## config.mk

```make
export PLATFORM = asap7
export DESIGN_NAME = fix2flt_seq_flat
export DESIGN_NICKNAME = d
export VERILOG_FILES = /design/src/rtl/fix2flt_seq_if.sv /design/src/rtl/fix2flt_seq.sv /design/src/flat_wrapper.sv
export SDC_FILE = /design/constraint.sdc
export NUM_CORES = 1
export LEC_CHECK = 0
export BUFFER_PORTS_ARGS = -buffer_cell BUFx2_ASAP7_75t_R
export CAP_MARGIN = 30
export CORE_MARGIN = 1
export CORE_UTILIZATION = 45
export CORNER = BC
export DETAILED_ROUTE_END_ITERATION = 10
export GPL_ROUTABILITY_DRIVEN = 0
export GPL_TIMING_DRIVEN = 0
export PLACE_DENSITY = 0.74
export SLEW_MARGIN = 15
export SYNTH_ARGS = -nofsm -noshare
export SYNTH_HDL_FRONTEND = slang
export SYNTH_SLANG_ARGS = --single-unit
```

## constraint.sdc

```tcl
# times in ps, capacitances in fF
create_clock -name clk -period 470 [get_ports clk]
set_input_delay 94 -clock clk [delete_from_list [all_inputs] [get_ports clk]]
set_output_delay 94 -clock clk [all_outputs]
set_load 2 [all_outputs]
```

## src/rtl/fix2flt_seq_if.sv

```systemverilog
// fix2flt_seq_if
//   Start/done handshake and data bus for the fixed-to-half converter.
//   Ports carried:
//     start   - request pulse from the requester
//     fix_in  - 16-bit sign-magnitude operand {sign, mag[14:0]}
//     busy    - converter is working on a captured operand
//     done    - one-cycle completion pulse
//     flt_out - IEEE-754 half-precision result
//   master: the requester (drives start/fix_in)
//   slave : the converter (drives busy/done/flt_out)
interface fix2flt_seq_if;
    logic        start;
    logic [15:0] fix_in;
    logic        busy;
    logic        done;
    logic [15:0] flt_out;

    modport master (
        output start,
        output fix_in,
        input  busy,
        input  done,
        input  flt_out
    );

    modport slave (
        input  start,
        input  fix_in,
        output busy,
        output done,
        output flt_out
    );
endinterface

```

## src/rtl/fix2flt_seq.sv

```systemverilog
// fix2flt_seq
//   Sequential converter from 16-bit sign-magnitude fixed point (15-bit
//   magnitude scaled by 2^FRAC_BITS) to IEEE-754 half precision.
//   Normalizes one bit per cycle, truncates the fraction, and signals
//   completion with a registered one-cycle done pulse.
//   Ports:
//     clk   - single clock, rising-edge active
//     reset - asynchronous, active-low; clears all state
//     bus   - fix2flt_seq_if.slave (start, fix_in, busy, done, flt_out)
module fix2flt_seq #(
    parameter int FRAC_BITS = 8,
    parameter int EXP_BIAS  = 15
) (
    input  logic          clk,
    input  logic          reset,
    fix2flt_seq_if.slave  bus
);

    typedef enum logic [1:0] {IDLE, NORM, PACK, DONE} state_t;

    // Exponent for a leading one at magnitude bit 14; each shift lowers it by one.
    localparam logic [4:0] E_INIT = 5'(14 - FRAC_BITS + EXP_BIAS);

    state_t      state_q, state_d;
    logic        sgn_q,   sgn_d;
    logic [14:0] mag_q,   mag_d;
    logic [4:0]  e_q,     e_d;
    logic        busy_q,  busy_d;
    logic        done_q,  done_d;
    logic [15:0] flt_q,   flt_d;

    // Build the half-precision word from the normalized magnitude. The hidden
    // bit mag[14] is dropped and mag[3:0] discarded (truncation toward zero).
    function automatic logic [15:0] pack_half(input logic       s,
                                              input logic [4:0]  e,
                                              input logic [14:0] m);
        if (m == 15'd0) begin
            pack_half = {s, 15'd0};
        end else begin
            pack_half = {s, e, m[13:4]};
        end
    endfunction

    always_comb begin
        state_d = state_q;
        sgn_d   = sgn_q;
        mag_d   = mag_q;
        e_d     = e_q;
        busy_d  = busy_q;
        done_d  = 1'b0;
        flt_d   = flt_q;
        case (state_q)
            IDLE: begin
                if (bus.start) begin
                    sgn_d   = bus.fix_in[15];
                    mag_d   = bus.fix_in[14:0];
                    e_d     = E_INIT;
                    busy_d  = 1'b1;
                    state_d = NORM;
                end
            end
            NORM: begin
                if ((mag_q == 15'd0) || mag_q[14]) begin
                    state_d = PACK;
                end else begin
                    mag_d = {mag_q[13:0], 1'b0};
                    e_d   = e_q - 5'd1;
                end
            end
            PACK: begin
                flt_d   = pack_half(sgn_q, e_q, mag_q);
                done_d  = 1'b1;
                busy_d  = 1'b0;
                state_d = DONE;
            end
            DONE: begin
                // start is deliberately not sampled here
                state_d = IDLE;
            end
            default: state_d = IDLE;
        endcase
    end

    always_ff @(posedge clk or negedge reset) begin
        if (!reset) begin
            state_q <= IDLE;
            sgn_q   <= 1'b0;
            mag_q   <= 15'd0;
            e_q     <= 5'd0;
            busy_q  <= 1'b0;
            done_q  <= 1'b0;
            flt_q   <= 16'h0000;
        end else begin
            state_q <= state_d;
            sgn_q   <= sgn_d;
            mag_q   <= mag_d;
            e_q     <= e_d;
            busy_q  <= busy_d;
            done_q  <= done_d;
            flt_q   <= flt_d;
        end
    end

    assign bus.busy    = busy_q;
    assign bus.done    = done_q;
    assign bus.flt_out = flt_q;

endmodule

```

## src/flat_wrapper.sv

```systemverilog
// flat-port wrapper written by rule: the top's interface ports become plain ports
module fix2flt_seq_flat 
#(
    parameter int FRAC_BITS = 8,
    parameter int EXP_BIAS  = 15
)
  (clk, reset, bus_start, bus_fix_in, bus_busy, bus_done, bus_flt_out);
  fix2flt_seq_if bus_i ();
  input  logic clk;
  input  logic reset;
  input wire logic [$bits(bus_i.start)-1:0] bus_start;
  input wire logic [$bits(bus_i.fix_in)-1:0] bus_fix_in;
  output wire logic [$bits(bus_i.busy)-1:0] bus_busy;
  output wire logic [$bits(bus_i.done)-1:0] bus_done;
  output wire logic [$bits(bus_i.flt_out)-1:0] bus_flt_out;
  assign bus_i.start = bus_start;
  assign bus_i.fix_in = bus_fix_in;
  assign bus_busy = bus_i.busy;
  assign bus_done = bus_i.done;
  assign bus_flt_out = bus_i.flt_out;
  fix2flt_seq #(.FRAC_BITS(FRAC_BITS), .EXP_BIAS(EXP_BIAS)) u_core (.clk(clk), .reset(reset), .bus(bus_i));
endmodule
```

==> metrics.txt <==
Site Rows=30; CP top delay family=flip-flops; Setup crit start=u_core.bus.flt_out[13]$_DFFE_PN0P_; setup violators final=0; Synth Flop Type=DFFASRHQNx1; largest net degree at the start of global routing=between 40 and 50; Cell variety after synth=27; postcts setup bufs=0; Worst Max-Slew Pin Slew=between 100 and 150 ps; crit-path cells=INVx1, BUFx2; Bufs and invs on worst path=2; hold_buf cts=0; clk slew on worst S/H paths=between 20 and 30 ps; clk sinks=41; Arrival @ worst endpoint=about 110 ps; relative slew slack=58.2%; skew final=about 4.2 ps; io pins=37; min-delay worst type=reg -> reg; CTS buffer count=5; ant diodes=0; delay of the slowest critical-path stage=just under 50 ps; DRC=0; ys async rst share=100%; Slowest-stage cell, CP=DFFASRHQNx1; Vias=2180; Pre-antenna DRT Iters=2; Post-Syn Area per Cell=between 0.1 and 0.15 um2; H-tree depth=2; Vias/cell=6.04; Power Dens Cells=slightly below 20000 nW/um2; Final Cell Area=~38 um2; Longest Clk Path Bufs=2; synthesized netlist cell count=approximately 220; Slew Limit Fails=0; drt total wl=roughly 580 um; HPWL after detailed placement=around 430 um; overall power=~730 uW; reg-to-reg startpoint=u_core.state_q[0]$_DFFE_PN0P_; Final ANT Viol Nets=0; # Max-Cap Violations=0; Skew-Pair Late Insertion Delay=between 40 and 50 ps; Mapped Area=31.1 um2; register area share after synthesis=between 50% and 60%; area delta synth->final=21.9%; Critical Path Sink Type=output port; fillcell total=416; hold_sp=u_core.bus.flt_out[14]$_DFFE_PN0P_; layout cell share with drive strength beyond 1=a little over a third; vias in the first global route=about 2000; Initial Util=approximately 46%; status=completed; P_leak=17.9 nW; final worst-path cycle share=between 40% and 50%; root buffer cell=BUFx2; core area=about 67 um2; Avg WL per Cell=1.60 um; Worst EP required=376 ps; GR Util All Layers=around 6.8%; PortBufs=36; die area=about 110 um2; fmax=just under 5000 MHz; dpl cells=~350; minimum clock period=approximately 210 ps; first-pass GRT wire length=between 900 and 1000 um; Die Span Y=slightly above 10 um; worst vdd ir=around 3.7 mV; post_cts resized=0; grt ovf=0; CP startpoint kind=register; Die X=between 10 and 15 um; CP Class=reg -> out; Hold Vio Cnt, Final=0; Post-DP Area=around 37 um2; Post-Layout Cell Count=around 360; Synth Warn #=1; CTS tree=built; Yosys reg bits=41; critical path peak fanout=2; RSZ-0062 raised after global routing=no; nets@finish=between 300 and 400; Setup Total Neg Slack=0 ps; Initial DRC Count=56
==> worst reg2reg max path: stages, from the launching register on <==
cell and delay, ps:
DFFASRHQNx1 60, INVx1 23, NAND2x1 29, BUFx2 32, AO21x1 19, OA22x2 16
==> routing by layer <==
layer / routed length [um] / track usage [%] / vias to the layer above
M1: - / - / 846
M2: 221 / 15.9 / 1177
M3: 277 / 13.0 / 133
M4: 50 / 1.72 / 24
M5: 26 / 2.69 / 0
M6: 0 / 0 / 0
M7: 0 / 0 / -
==> final cells by class <==
class	instances	area, um2	area share [%]
Tie cell	41	1.79	4.73
Tap cell	60	1.75	4.62
Clock inverter	1	0.0729	0.192
Timing Repair Buffer	36	2.62	6.93
Sequential cell	41	15.5	41.0
Buffer	14	1.33	3.50
Inverter	39	1.72	4.54
Clock buffer	7	0.612	1.62
Multi-Input combinational cell	122	12.4	32.8
==> power by group <==
part	switching, mW	internal (mW)
Sequential	0.0399	0.225
Clock	0.0429	0.0279
Combinational	0.196	0.202
==> worst paths after layout <==
| kind | slack (ps) | depth (start not counted) | to |
|---|---|---|---|
| worst max-delay path | 263 | 2 | bus_flt_out[13] |
| worst min-delay path | 39 | 1 | u_core.bus.flt_out[14]$_DFFE_PN0P_ |
| worst max register to register | 278 | 5 | u_core.mag_q[10]$_DFFE_PN0P_ |
| worst min register to register | 39 | 1 | u_core.bus.flt_out[14]$_DFFE_PN0P_ |
| max in group asynchronous | 366 | 1 | u_core.bus.flt_out[4]$_DFFE_PN0P_ |
| min in group asynchronous | 74 | 1 | u_core.mag_q[0]$_DFFE_PN0P_ |
==> layout by cell type, fill, tap and decap left out <==
| master | count |
|---|---|
| OR4x1 | 3 |
| NOR2x1 | 3 |
| BUFx2 | 51 |
| BUFx6f | 4 |
| NOR3x1 | 2 |
| BUFx3 | 1 |
| DFFASRHQNx1 | 41 |
| OA22x2 | 12 |
| OR3x2 | 1 |
| INVx1 | 38 |
| OR2x2 | 14 |
| AO21x1 | 17 |
| OA21x2 | 17 |
| AND3x1 | 15 |
| AND2x2 | 1 |
| TIEHIx1 | 41 |
| AOI21x1 | 2 |
| INVx2 | 1 |
| OAI22x1 | 5 |
| OA211x2 | 1 |
| OAI21x1 | 1 |
| AND4x1 | 6 |
| NAND2x1 | 8 |
| BUFx8 | 1 |
| OR5x1 | 1 |
| INVx3 | 1 |
| NOR2x2 | 1 |
| OR3x1 | 11 |
| AND4x2 | 1 |
==> flip-flops by register name, indices dropped and copies added, names as in the netlist <==
signal,count
u_core.bus.flt_out,16
u_core.bus.busy,1
u_core.bus.done,1
u_core.mag_q,15
u_core.state_q,2
u_core.e_q,5
u_core.sgn_q,1
==> synthesized netlist by cell type (5+ instances only) <==
cell / count / area, um2
INVx1: 38 / 1.66
BUFx2: 9 / 0.656
AND3x1: 15 / 1.31
DFFASRHQNx1: 41 / 15.5
NAND2x1: 8 / 0.700
AO21x1: 17 / 1.49
OR2x2: 14 / 1.22
OR3x1: 11 / 0.962
OA22x2: 12 / 1.75
AND4x1: 6 / 0.612
OAI22x1: 5 / 0.729
OA21x2: 17 / 1.74
==> cell families after synthesis <==
| kind of cell | count (synthesis) | synth area share (%) |
|---|---|---|
| simple gates | 67 | 20.2 |
| compound gates | 55 | 19.8 |
| buf+inv | 53 | 9.81 |
| flops | 41 | 50.0 |
| other cells | 1 | 0.141 |
==> metrics by stage <==
stage / hold WS (ps) / setup WS (ps) / util, %
final: 38.6 / 263 / 56.6
after global routing: 39.5 / 257 / 56.6
after CTS: 38.9 / 263 / 56.6
after detailed placement: 39.0 / 242 / 55.6
after floorplan: 37.5 / 269 / -
after global placement: 38.5 / 243 / 55.6
No activity file was read; power rests on OpenSTA's default activity.
